==> src/rtl/branch_encoder.sv <==
// rtl/branch_encoder.sv - 6502 branch encoder: (cond, pc, target) to branch machine-code bytes
//
// Purpose: turns a branch request into 6502 machine code and writes the bytes to program
// memory through a valid/ready byte port. A reachable target gives the 2-byte relative form.
// An unreachable target gives the 5-byte long form (inverted branch over a JMP abs) when
// LONG_FORM_EN=1. When LONG_FORM_EN=0 it raises err_range and writes nothing.
//
// Ports:
//   clk, rst_n                     clock, asynchronous active-low reset
//   req_valid/req_ready            request handshake (ready only while idle)
//   req_cond, req_pc, req_target   condition code, opcode address, branch destination
//   wr_valid/wr_ready              byte write handshake
//   wr_addr, wr_data               byte address and value
//   done                           one-cycle pulse at the end of each request
//   err_range, long_form,          status of the most recent request, updated in CALC
//   page_crossed, offset
module branch_encoder #(
   parameter bit         LONG_FORM_EN = 1'b1,
   parameter logic [7:0] JMP_OPCODE   = 8'h4C
) (
   input  logic        clk,
   input  logic        rst_n,
   input  logic        req_valid,
   output logic        req_ready,
   input  logic [2:0]  req_cond,
   input  logic [15:0] req_pc,
   input  logic [15:0] req_target,
   output logic        wr_valid,
   input  logic        wr_ready,
   output logic [15:0] wr_addr,
   output logic [7:0]  wr_data,
   output logic        done,
   output logic        err_range,
   output logic        long_form,
   output logic        page_crossed,
   output logic [7:0]  offset
);

   typedef enum logic [1:0] {IDLE, CALC, EMIT, DONE} state_t;

   state_t      state, state_nxt;
   logic [2:0]  cond_q;
   logic [15:0] pc_q;
   logic [15:0] target_q;
   logic [2:0]  idx;

   logic [15:0] next_pc;
   logic [15:0] diff;
   logic        in_range;
   logic [7:0]  opc;
   logic [2:0]  last_idx;
   logic        wr_fire;

   // Relative branches count from the byte after the 2-byte instruction.
   assign next_pc  = pc_q + 16'd2;
   assign diff     = target_q - next_pc;
   // Reachable when the upper bits are a pure sign extension of bit 7.
   assign in_range = (diff[15:7] == 9'h000) || (diff[15:7] == 9'h1FF);
   assign opc      = {cond_q, 5'b10000};
   assign last_idx = long_form ? 3'd4 : 3'd1;
   assign wr_fire  = (state == EMIT) && wr_ready;

   // State register plus the datapath registers that follow it
   always_ff @(posedge clk or negedge rst_n) begin
      if (!rst_n) begin
         state        <= IDLE;
         cond_q       <= 3'd0;
         pc_q         <= 16'd0;
         target_q     <= 16'd0;
         idx          <= 3'd0;
         offset       <= 8'd0;
         page_crossed <= 1'b0;
         long_form    <= 1'b0;
         err_range    <= 1'b0;
      end else begin
         state <= state_nxt;
         if (state == IDLE && req_valid) begin
            cond_q   <= req_cond;
            pc_q     <= req_pc;
            target_q <= req_target;
         end
         if (state == CALC) begin
            offset       <= diff[7:0];
            page_crossed <= in_range && (next_pc[15:8] != target_q[15:8]);
            long_form    <= !in_range && LONG_FORM_EN;
            err_range    <= !in_range && !LONG_FORM_EN;
            idx          <= 3'd0;
         end else if (wr_fire) begin
            idx <= idx + 3'd1;
         end
      end
   end

   // Next-state logic
   always_comb begin
      state_nxt = state;
      case (state)
         IDLE: if (req_valid) state_nxt = CALC;
         CALC: state_nxt = (!in_range && !LONG_FORM_EN) ? DONE : EMIT;
         EMIT: if (wr_fire && idx == last_idx) state_nxt = DONE;
         DONE: state_nxt = IDLE;
         default: state_nxt = IDLE;
      endcase
   end

   // Outputs; address and data are zero outside EMIT and stay put during a stall
   // because idx only moves on a handshake.
   always_comb begin
      req_ready = (state == IDLE);
      done      = (state == DONE);
      wr_valid  = (state == EMIT);
      wr_addr   = 16'd0;
      wr_data   = 8'd0;
      if (state == EMIT) begin
         wr_addr = pc_q + {13'd0, idx};
         if (long_form) begin
            case (idx)
               3'd0:    wr_data = opc ^ 8'h20;   // opposite condition skips the JMP
               3'd1:    wr_data = 8'h03;
               3'd2:    wr_data = JMP_OPCODE;
               3'd3:    wr_data = target_q[7:0];
               3'd4:    wr_data = target_q[15:8];
               default: wr_data = 8'd0;
            endcase
         end else begin
            case (idx)
               3'd0:    wr_data = opc;
               3'd1:    wr_data = offset;
               default: wr_data = 8'd0;
            endcase
         end
      end
   end

endmodule

==> config.mk <==
export PLATFORM = ihp-sg13g2
export DESIGN_NAME = branch_encoder
export DESIGN_NICKNAME = d
export VERILOG_FILES = /design/src/rtl/branch_encoder.sv
export SDC_FILE = /design/constraint.sdc
export NUM_CORES = 1
export LEC_CHECK = 0
export ABC_AREA = 1
export ABC_CLOCK_PERIOD_IN_PS = 3700
export BUFFER_PORTS_ARGS = -buffer_cell sg13g2_buf_2
export CAP_MARGIN = 20
export CORE_MARGIN = 17
export CORE_UTILIZATION = 50
export CTS_CLUSTER_SIZE = 8
export DETAILED_ROUTE_END_ITERATION = 7
export PLACE_DENSITY = 0.8
export SYNTH_ARGS = -nofsm -noshare
export SYNTH_HDL_FRONTEND = slang
export SYNTH_SLANG_ARGS = --single-unit
==> constraint.sdc <==
create_clock -name clk -period 3.7 [get_ports clk]
set_input_delay 0.555 -clock clk [delete_from_list [all_inputs] [get_ports clk]]
set_output_delay 0.555 -clock clk [all_outputs]
set_load 0.1 [all_outputs]
== Word-level counts from Yosys, hierarchy flattened ==
Index checks and enable logic that the tools add are counted.

* Register bits: 50
* Input bits: 39
* Output and inout bits: 38
* Logic and storage cells: 47

* Add/subtract/negate cells: 4
* Equality and inequality tests: 12
* Multiplexer cells: 11
* Bitwise gates (word level): 1
* Reduce and logical (&&, ||, !) cells: 11

{| class="wikitable"
|+ Operators with widths
! kind !! count
|-
| 8-bit one-hot mux with 5 select lines || 1
|-
| 16-bit by 2-bit adder with 16-bit output, second input constant || 1
|-
| 16-bit by 3-bit adder with 16-bit output || 1
|-
| 16-bit two-way mux || 1
|-
| 8-bit two-way mux || 2
|-
| 8-bit one-hot mux with 2 select lines || 1
|-
| 16-bit subtractor || 1
|-
| 9-bit == test, second input constant || 1
|-
| 9-bit logical NOT || 1
|-
| 3-bit two-way mux || 3
|-
| 8-bit inequality test || 1
|-
| 2-bit one-hot mux with 4 select lines || 1
|-
| 3-bit by 2-bit == test with 1-bit output, second input constant || 2
|-
| 2-bit == test, second input constant || 2
|-
| 1-bit logical AND || 4
|-
| 2-bit two-way mux || 2
|-
| 3-bit by 1-bit adder with 3-bit output, second input constant || 1
|-
| 3-bit by 1-bit == test with 1-bit output, second input constant || 1
|-
| 3-bit == test || 1
|-
| 3-bit == test, second input constant || 1
|-
| 3-bit logical NOT || 1
|-
| 2-bit by 1-bit == test with 1-bit output, second input constant || 1
|-
| 2-bit logical NOT || 1
|-
| 2-bit by 1-bit inequality test with 1-bit output, second input constant || 1
|-
| 6 further kinds || 6
|}

== Logic depth before layout (Yosys ltp) ==
Gate-level depths: netlist (run 1).

* Depth in word-level cells: 5
* Depth in mapped cells: 24
* Mapped depth without buffers: 23

== Worst setup path after synthesis (run 1) ==
Ideal clock, no wire load.

* Path type: register to output
* From: reg state[1]
* To: out wr_addr[10]
* Data arrival time: 2.316 ns
* Required time: 3.145 ns
* Setup slack: 0.829 ns
* Stages on the path, launching flop included: 6
* Buffers on the path: 1
* Cell sequence: dfrbpq_1 > inv_1 > nor2_1 > inv_1 > buf_1 > nor3_1

* Word-level cells in the longest chain between the ends: 2

{| class="wikitable"
|+ Ends and longest elaborated chain
! what !! RTL line !! text
|-
| start: declaration || 41 || <nowiki>state_t state, state_nxt;</nowiki>
|-
| start signal: assignment || 76 || <nowiki>state <= state_nxt;</nowiki>
|-
| 2-bit == test || -- ||
|-
| net wr_valid || 28 || <nowiki>output logic wr_valid,</nowiki>
|-
| 16-bit two-way mux || 114 || <nowiki>if (state == EMIT) begin</nowiki>
|-
| end: declaration || 30 || <nowiki>output logic [15:0] wr_addr,</nowiki>
|}

The timed path passes the listed nets, and every way through them passes these cells.

== Worst setup path in the final report (run 1) ==
* From: reg idx[1]
* To: out wr_addr[15]

* Word-level cells in the longest chain between the ends: 2

{| class="wikitable"
|+ Ends and longest elaborated chain
! what !! RTL line !! text
|-
| start: declaration || 45 || <nowiki>logic [2:0] idx;</nowiki>
|-
| start signal: assignment || 89 || <nowiki>idx <= idx + 3'd1;</nowiki>
|-
| 16-bit by 3-bit adder with 16-bit output || 115 || <nowiki>wr_addr = pc_q + {13'd0, idx};</nowiki>
|-
| 16-bit two-way mux || 114 ||
|}

Every way passes these cells.

==> summary.txt, run 1 <==
CTS
  • Num CTS Buffers: 9
  • Setup bufs post-CTS: 0
  • Number of hold buffers added after cts: 0
  • Root Buffer: buf_4
  • Clock sink count: 50
  • Clock-pin slew on the worst setup and hold paths: 0.05 ns
  • CTS tree: built
  • CTS Buffer Depth: 2
  • PostCTS Resize Cnt: 0
  • Worst-skew pair later-pin latency: 0.24 ns
  • CTS H-tree depth: 3

Yosys
  • YS warnings: 1
  • Syn avg cell area: 12.7 sq um
  • Most common cell in the netlist: nand2_1
  • Syn Inst Count: 513
  • Area leader, netlist: dfrbpq_1
  • Share of the synthesized area in the top cell type: 0.376
  • Synthesized Nets: 552
  • Ranking of synthesized cells by area: dfrbpq_1 38%, nand2_1 10%, nor2_1 7.8%
  • Seq cells post-synth: 50
  • Seq/Total Area, Yosys: 0.376
  • Post-synth top flop: dfrbpq_1
  • Netlist Area Pre-Place: 6510 sq um
  • Synth cell count leaders: 91 x nand2_1, 70 x nor2_1, 59 x inv_1, 50 x dfrbpq_1, 49 x a21oi_1
  • Cell variety after synth: 30

STA
  • Max-slew violation count: 0
  • Worst-Margin Slew: 0.347 ns
  • Final setup fails: 0
  • Final hold vios: 0
  • Worst Skew: 0.00813 ns
  • RSZ-0062 raised after global routing: false
  • Final worst path period need: 2.83 ns
  • Setup_tns: 0 ns
  • Final period utilization: 0.764
  • Max_slew headroom: 0.861
  • Max-fanout violation count: 0
  • Fmax achieved: 354 MHz

Cells and area
  • Synth-to-layout area growth: 12.8%
  • Layout cell share with drive strength beyond 1: 0.195
  • Diode count: 0
  • Nets@finish: 644

Floorplanning
  • Boundary pin count: 77
  • Core Box Area: 12500 sq um
  • Initial Util: 0.522
  • Die area: 21900 sq um
  • Die width: 148 um
  • Tapcells: 0
  • Die Y: 148 um
  • FP Rows: 29

GRT
  • Largest net degree at the start of global routing: 9
  • Vias in the first global route: 3619
  • First-pass GRT wire length: 22.1 mm
  • Initial antenna violation count: 0
  • Total gr overflow: 0
  • Tot GR Track Use: 0.0881

Detailed routing
  • DR WL Metal3: 6.20 mm
  • 1st-iter DRT viols: 305
  • Metal4 wire length: 649 um
  • Via density: 5.82
  • Detailed Route WL: 13.7 mm
  • Top sig layer: Metal5
  • Via Count: 3546
  • Wire per inst: 22.6 um
  • Antenna Violating Nets Remaining: 0
  • DR DRC count: 0
  • Pre-antenna DRT Iters: 4
  • Wl on Metal2: 6.81 mm

Setup path
  • Reg2reg start: pc_q[1]
  • Register-to-register setup slack: 1.35 ns
  • CP startpoint kind: flip-flop
  • CP Max Fanout: 8
  • Worst Path Required: 3.14 ns
  • Crit. End Element: output port
  • Crit. Startpoint: idx[1]
  • Crit path arrival time: 2.27 ns
  • Crit path kind: reg -> out

Placed design
  • GP Congestion: 0.505
  • DP HPWL: 11.5 mm
  • Port Buffers: 75

Worst hold path
  • HP Class: reg -> reg
  • Hold path startpoint: page_crossed

Job
  • Number of max-cap violations: 0

Outcome
  • Status: finished, final reports clean
==> kinds of logic (layout without fill, tap and decap cells) <==
| group | Yosys count | count (layout) | synth area share |
|---|---|---|---|
| compound gates | 75 | 75 | 0.110 |
| other cells | 1 | 1 | 0.00111 |
| flops | 50 | 50 | 0.376 |
| simple gates | 274 | 274 | 0.349 |
| mux | 11 | 11 | 0.0307 |
| buf+inv | 78 | 174 | 0.0794 |
| xor+xnor | 24 | 24 | 0.0535 |
==> sequential cells by signal, summed over array words and instances, names as in the netlist <==
register      cells
pc_q             16
offset            8
state             2
idx               3
target_q         16
cond_q            3
page_crossed      1
long_form         1
==> through the flow <==
| step | instances | instance area (sq um) | hold slack [ns] | util | setup slack (ns) |
|---|---|---|---|---|---|
| 3_5_place_dp | 594 | 7180 | 0.294 | 0.576 | 1.14 |
| 5_1_grt | 609 | 7340 | 0.328 | 0.589 | 0.504 |
| 2_1_floorplan | 513 | 6510 | 0.289 | - | 0.829 |
| 3_3_place_gp | 594 | 7180 | 0.292 | 0.576 | 1.24 |
| 6_report | 609 | 7340 | 0.315 | 0.589 | 0.873 |
| 4_1_cts | 609 | 7340 | 0.311 | 0.589 | 0.853 |
==> layout by cell type, fill, tap and decap left out <==
master | netlist | layout
nand4_1 | 2 | 2
buf_2 | 0 | 75
xnor2_1 | 19 | 19
mux2_1 | 11 | 11
and2_2 | 1 | 1
nand2_1 | 91 | 91
nand2_2 | 25 | 25
nor2b_2 | 1 | 1
a21o_1 | 2 | 2
o21ai_1 | 15 | 15
buf_4 | 0 | 9
inv_1 | 59 | 65
and4_1 | 1 | 1
inv_2 | 1 | 1
and2_1 | 7 | 7
tielo | 1 | 1
nor2_2 | 6 | 6
nand3b_1 | 2 | 2
a22oi_1 | 5 | 5
a221oi_1 | 4 | 4
nand2b_1 | 10 | 10
nor2b_1 | 4 | 4
xor2_1 | 5 | 5
nor3_1 | 25 | 25
nor2_1 | 70 | 70
dfrbpq_1 | 50 | 50
nand3_1 | 29 | 29
buf_1 | 15 | 23
inv_4 | 1 | 1
a21oi_1 | 49 | 49
==> path summary, 6_finish.rpt <==
kind	endpoint	cells past startpoint
worst max-delay path	wr_addr[15]	15
max in group asynchronous	target_q[14]	3
worst min register to register	page_crossed	2
worst max register to register	long_form	22
min in group asynchronous	state[0]	1
worst min-delay path	page_crossed	2
==> critical path, stage by stage (launching register included) <==
cell and delay, ns:
dfrbpq_1 0.28, xor2_1 0.18, nand2_1 0.07, inv_1 0.05, a21oi_1 0.06, a21oi_1 0.12, nand2_1 0.08, nor2_1 0.13
nand2_1 0.10, inv_1 0.08, nand2_1 0.09, nor3_1 0.26, nand2_1 0.14, xor2_1 0.12, nor2_1 0.06, buf_2 0.22
==> final cells by class <==
| type | count | area (sq um) |
|---|---|---|
| clock inverters | 6 | 32.7 |
| clock buffers | 9 | 131 |
| inverters | 61 | 339 |
| multi-input cells | 384 | 3540 |
| tie cells | 1 | 7.26 |
| flip-flops and latches | 50 | 2450 |
| fillers | 746 | 5130 |
| repair buffers | 98 | 847 |
==> layer usage <==
layer / up-vias / GRT usage
Metal5: - / 0
Metal2: 1568 / 0.221
Metal4: 6 / 0
Metal1: 1875 / -
Metal3: 97 / 0.141
Power of run 1 is not shown: default switching activity piles up to over one toggle a cycle in this logic, so the estimate is an artifact.
==> run 2: changes to the inputs <==
ABC_CLOCK_PERIOD_IN_PS = 2400   (was 3700)
PLACE_DENSITY = 0.83   (was 0.8)
clock period = 2.4 ns   (was 3.7 ns; I/O delays follow)
==> run 2 against run 1 <==
  * Largest cell class unchanged
  * Worst setup slack lost 0.68 ns
  * Critical path depth stayed put
  * Utilization rose by 2.1 points
  * Sequential cell count stayed put
  * Wire length grew 0.89%
  * Global-route usage fell by 0.10 points
  * Worst hold slack got worse by 0.018 ns
  * Clock skew rose by 0.0012 ns
  * Via count grew 0.48%
  * Register-to-register slack lost 1.1 ns
==> summary.txt, run 2 (same netlist as run 1, synthesis figures left out) <==
Cells and area
  • Nets@finish: 656 (was 644)
  • Largest regs: pc_q: 16 flops, target_q: 16 flops, offset: 8 flops (unchanged)
  • Most frequent cells in the layout: 88 x nand2_1, 71 x buf_2, 67 x nor2_1 (was 91 x nand2_1, 75 x buf_2, 70 x nor2_1)
  • Core Util, Final: 0.610 (was 0.589)
  • Area occupied by multi-input gates: 3610 sq um (was 3540 sq um)
  • Number of fill cells: 677 (was 746)
  • Diode count: 0 (unchanged)
  • Commonest non-fill, non-tap cell in the layout: nand2_1 (unchanged)
  • FF+latch area: 2450 sq um (about the same)
  • Synth-to-layout area growth: 16.8% (was 12.8%)
  • Layout cell share with drive strength beyond 1: 0.221 (was 0.195)

Placed design
  • DP HPWL: 11.4 mm (was 11.5 mm)
  • Port Buffers: 75 (unchanged)
  • GP Congestion: 0.501 (was 0.505)

Setup path
  • CP max-delay cell: dfrbpq_2 (was dfrbpq_1)
  • Most used cell along the critical path: nand2_2 (was nand2_1)
  • Reg2reg start: pc_q[2] (was pc_q[1])
  • Crit. End Element: output port (unchanged)
  • Worst Path Required: 2.04 ns (was 3.14 ns)
  • Reg2reg path depth: 23 (was 22)
  • Max incr delay on CP: 0.23 ns (was 0.28 ns)
  • CP startpoint kind: flip-flop (unchanged)
  • Crit path kind: reg -> out (unchanged)
  • CP Cell Sequence: xor2_1 -> nand2_1 -> inv_1 -> a21oi_1 -> a21oi_2 -> nand2_1 -> nor2_2 -> nand2_2 -> inv_2 -> nand2_2 -> nor3_2 -> nand2_2 -> xor2_1 -> nor2_2 -> buf_16 (was xor2_1 -> nand2_1 -> inv_1 -> a21oi_1 -> a21oi_1 -> nand2_1 -> nor2_1 -> nand2_1 -> inv_1 -> nand2_1 -> nor3_1 -> nand2_1 -> xor2_1 -> nor2_1 -> buf_2)
  • Register-to-register setup slack: 0.21 ns (was 1.35 ns)
  • Reg-to-Reg End: long_form (unchanged)
  • CP Max Fanout: 6 (was 8)
  • Crit path arrival time: 1.84 ns (was 2.27 ns)

Detailed routing
  • Via Count: 3563 (was 3546)
  • Wire per inst: 22.3 um (was 22.6 um)
  • Pre-antenna DRT Iters: 4 (unchanged)
  • Metal4 wire length: 607 um (was 649 um)
  • DR DRC count: 0 (unchanged)
  • 1st-iter DRT viols: 278 (was 305)
  • Via density: 5.74 (was 5.82)
  • Detailed Route WL: 13.9 mm (was 13.7 mm)
  • Top sig layer: Metal5 (unchanged)
  • Wl on Metal2: 6.97 mm (was 6.81 mm)
  • Antenna Violating Nets Remaining: 0 (unchanged)
  • DR WL Metal3: 6.22 mm (was 6.20 mm)

GRT
  • Tot GR Track Use: 0.0871 (was 0.0881)
  • First-pass GRT wire length: 21.8 mm (was 22.1 mm)
  • Largest net degree at the start of global routing: 9 (unchanged)
  • Vias in the first global route: 3556 (was 3619)
  • Total gr overflow: 0 (unchanged)
  • Initial antenna violation count: 0 (unchanged)

Worst hold path
  • HP Class: in -> reg (was reg -> reg)
  • Hold Path End: target_q[4] (was page_crossed)
  • Hold path cells: 3 (was 2)
  • Hold path startpoint: req_target[4] (was page_crossed)

STA
  • Worst-Margin Slew: 0.348 ns (was 0.347 ns)
  • Fmax achieved: 454 MHz
  • Max-fanout violation count: 0 (unchanged)
  • Max-slew violation count: 0 (unchanged)
  • Final hold vios: 0 (unchanged)
  • Final setup fails: 0 (unchanged)
  • Max_slew headroom: 0.861 (about the same)
  • Final worst path period need: 2.20 ns
  • Final period utilization: 0.918
  • Worst Skew: 0.00935 ns (was 0.00813 ns)
  • RSZ-0062 raised after global routing: false (unchanged)

Floorplanning
  • FP Rows: 29 (unchanged)
  • Tapcells: 0 (unchanged)
  • Die width: 148 um (unchanged)
  • Die area: 21900 sq um (unchanged)
  • Boundary pin count: 77 (unchanged)
  • Core Box Area: 12500 sq um (unchanged)
  • Initial Util: 0.522 (unchanged)
  • Die Y: 148 um (unchanged)

CTS
  • CTS Buffer Depth: 2 (unchanged)
  • CTS H-tree depth: 3 (unchanged)
  • CTS tree: built (unchanged)
  • Clock-pin slew on the worst setup and hold paths: 0.05 ns (about the same)
  • Clock sink count: 50 (unchanged)
  • Worst-skew pair later-pin latency: 0.24 ns (about the same)
  • Root Buffer: buf_4 (unchanged)
  • Num CTS Buffers: 9 (unchanged)

Job
  • Number of max-cap violations: 0 (unchanged)

Outcome
  • Status: finished, final reports clean (unchanged)
[run 2: worst max-delay path by stage]
stage | depth (start not counted) | to | from
after floorplan | 5 | wr_addr[10] | state[1]
after global placement | 15 | wr_addr[15] | idx[1]
after detailed placement | 15 | wr_addr[15] | idx[1]
after CTS | 16 | wr_addr[12] | idx[1]
after global routing | 23 | long_form | pc_q[2]
final | 15 | wr_addr[15] | pc_q[1]
[run 2: final cells by class]
type / count / share of cell area
tie cells: 1 / 0.000954
multi-input cells: 384 / 0.474
clock buffers: 9 / 0.0172
inverters: 61 / 0.0448
repair buffers: 110 / 0.135
clock inverters: 6 / 0.00429
flip-flops and latches: 50 / 0.323
[run 2: worst max-delay path: cells and delay by family (launching register included)]
family | cells | cell delay, ns
DFF | 1 | 0.23
and+or+nand+nor | 8 | 0.72
AOI/OAI and AO/OA | 2 | 0.16
buffers and inverters | 3 | 0.21
xor gates and xnor gates | 2 | 0.28
[run 2: what timing repair did]
item / CTS / global route
gates resized for setup: 14 / 10
setup endpoints to repair: 5 / 8
pin swaps: 1 / 3
cloned: 0 / 0
hold buffers: 0 / 0
setup buffers: 0 / 8
[run 2: through the flow]
step / hold WS (ns) / instance area (sq um) / setup TNS, ns / setup slack [ns] / std cells
after detailed placement: 0.297 / 7260 / 0 / 0.124 / 598
after global placement: 0.291 / 7260 / 0 / 0.247 / 598
after floorplan: 0.289 / 6510 / -4.04 / -0.276 / 513
final: 0.297 / 7610 / 0 / 0.196 / 621
after CTS: 0.274 / 7500 / 0 / 0.00771 / 613
after global routing: 0.266 / 7610 / 0 / 0.00186 / 621
[run 2: routing by layer]
| layer | global-route usage | vias up |
|---|---|---|
| Metal5 | 0 | - |
| Metal4 | 0.00105 | 5 |
| Metal3 | 0.138 | 90 |
| Metal2 | 0.218 | 1575 |
| Metal1 | - | 1893 |
Power of run 2 is left out for the same reason.
==> run 3: changes to the inputs <==
CORE_UTILIZATION = 52   (was 50)
PLACE_DENSITY = 0.86   (was 0.83)
==> run 3 against run 2 <==
  * Non-clock buffer count is 2 lower
  * Wire length up 0.53%
  * Clock-buffer cell count did not move
  * Worst hold slack got worse by 0.0050 ns
  * Worst setup slack about the same
  * Cell count fell by 0.32%
==> summary.txt, run 3 (same netlist as run 1, synthesis figures left out) <==
CTS
  • CTS tree: built (unchanged)
  • CTS Buffer Depth: 2 (unchanged)
  • Clock-pin slew on the worst setup and hold paths: 0.05 ns (about the same)
  • Num CTS Buffers: 9 (unchanged)
  • Worst-skew pair later-pin latency: 0.24 ns (about the same)
  • Number of hold buffers added after cts: 0 (unchanged)
  • Root Buffer: buf_4 (unchanged)
  • CTS H-tree depth: 3 (unchanged)
  • Clock sink count: 50 (unchanged)

Cells and area
  • Final cell count without fillers: 619 (was 621)
  • Layout cell share with drive strength beyond 1: 0.213 (was 0.221)
  • Largest regs: pc_q: 16 flops, target_q: 16 flops, offset: 8 flops (unchanged)
  • Core Util, Final: 0.618 (was 0.610)
  • Number of fill cells: 679 (was 677)
  • Synth-to-layout area growth: 15.9% (was 16.8%)
  • Commonest non-fill, non-tap cell in the layout: nand2_1 (unchanged)
  • Diode count: 0 (unchanged)
  • Nets@finish: 654 (was 656)
  • Most frequent cells in the layout: 88 x nand2_1, 72 x buf_2, 67 x nor2_1 (was 88 x nand2_1, 71 x buf_2, 67 x nor2_1)

GRT
  • First-pass GRT wire length: 21.9 mm (was 21.8 mm)
  • Largest net degree at the start of global routing: 9 (unchanged)
  • Vias in the first global route: 3533 (was 3556)
  • Initial antenna violation count: 0 (unchanged)
  • Total gr overflow: 0 (unchanged)
  • Tot GR Track Use: 0.0891 (was 0.0871)

Worst hold path
  • Hold path cells: 3 (unchanged)
  • HP Class: in -> reg (unchanged)

Job
  • Number of max-cap violations: 0 (unchanged)

Floorplanning
  • Tapcells: 0 (unchanged)
  • Die area: 21300 sq um (was 21900 sq um)
  • FP Rows: 29 (unchanged)
  • Initial Util: 0.533 (was 0.522)
  • Die width: 146 um (was 148 um)
  • Core Box Area: 12200 sq um (was 12500 sq um)
  • Die Y: 146 um (was 148 um)
  • Boundary pin count: 77 (unchanged)

STA
  • Final hold vios: 0 (unchanged)
  • Worst Skew: 0.00394 ns (was 0.00935 ns)
  • Final setup fails: 0 (unchanged)
  • Fmax achieved: 454 MHz (about the same)
  • Final worst path period need: 2.20 ns (about the same)
  • RSZ-0062 raised after global routing: true (was false)
  • Final period utilization: 0.918 (about the same)
  • Max-fanout violation count: 0 (unchanged)
  • Max_slew headroom: 0.873 (was 0.861)
  • Hold_ws: 0.292 ns (was 0.297 ns)
  • Max-slew violation count: 0 (unchanged)
  • Worst-Margin Slew: 0.318 ns (was 0.348 ns)

Detailed routing
  • Pre-antenna DRT Iters: 4 (unchanged)
  • Wire per inst: 22.5 um (was 22.3 um)
  • Detailed Route WL: 13.9 mm (about the same)
  • 1st-iter DRT viols: 295 (was 278)
  • Via Count: 3574 (was 3563)
  • DR DRC count: 0 (unchanged)
  • Via density: 5.77 (was 5.74)
  • Antenna Violating Nets Remaining: 0 (unchanged)

Setup path
  • Worst Path Required: 2.04 ns (about the same)
  • Crit. End Element: output port (unchanged)
  • CP Max Fanout: 7 (was 6)
  • Reg2reg path depth: 22 (was 23)
  • Crit path arrival time: 1.84 ns (about the same)
  • Crit path kind: reg -> out (unchanged)
  • CP startpoint kind: flip-flop (unchanged)

Outcome
  • Status: finished, final reports clean (unchanged)

Placed design
  • Port Buffers: 75 (unchanged)
  • DP HPWL: 11.6 mm (was 11.4 mm)
  • Placed cells: 599 (was 598)
  • GP Congestion: 0.493 (was 0.501)
==> run 3: worst max-delay path, stage by stage (launching register included) <==
cell	delay, ns
dfrbpq_1	0.20
buf_1	0.16
a21oi_1	0.16
a21oi_2	0.11
nand2_2	0.07
nor2_2	0.08
nand2_1	0.09
inv_2	0.06
nand2_2	0.08
nor3_2	0.18
nand2_2	0.09
xor2_1	0.12
nor2_2	0.10
buf_16	0.11
==> run 3: routing by layer <==
metal   GRT usage  vias up  wire (um)
Metal1          -     1895          -
Metal2      0.230     1574       7150
Metal3      0.136      105       6160
Metal4    0.00195        0        628
Metal5          0        -          0
==> run 3: final timing paths <==
path | start | end | slack, ns
worst max register to register | pc_q[1] | long_form | 0.21
max in group asynchronous | rst_n | target_q[0] | 1.38
min in group asynchronous | rst_n | pc_q[14] | 0.35
worst min-delay path | req_pc[12] | pc_q[12] | 0.29
worst max-delay path | idx[1] | wr_addr[15] | 0.20
worst min register to register | page_crossed | page_crossed | 0.31
==> run 3: stage by stage <==
step	cell area, sq um	worst slack [ns]	setup TNS [ns]
4_1_cts	7450	-0.0381	-0.0381
6_report	7550	0.196	0
2_1_floorplan	6510	-0.276	-4.04
3_3_place_gp	7270	0.241	0
3_5_place_dp	7270	0.125	0
5_1_grt	7550	-0.0183	-0.0183
==> run 3: layout make-up <==
cell class / instances / area [sq um] / area share
multi-input combinational: 384 / 3590 / 0.476
timing repair buffer: 108 / 992 / 0.131
inverter: 61 / 341 / 0.0452
sequential: 50 / 2450 / 0.325
clock inverter: 6 / 32.7 / 0.00433
tie: 1 / 7.26 / 0.000962
clock buffer: 9 / 131 / 0.0173
==> run 3: what timing repair did <==
action | 4_1_cts | 5_1_grt
endpoints found under the setup margin | 4 | 10
pin swaps | 0 | 6
gates resized for setup | 3 | 13
setup buffers | 0 | 5
Power of run 3 is left out for the same reason.
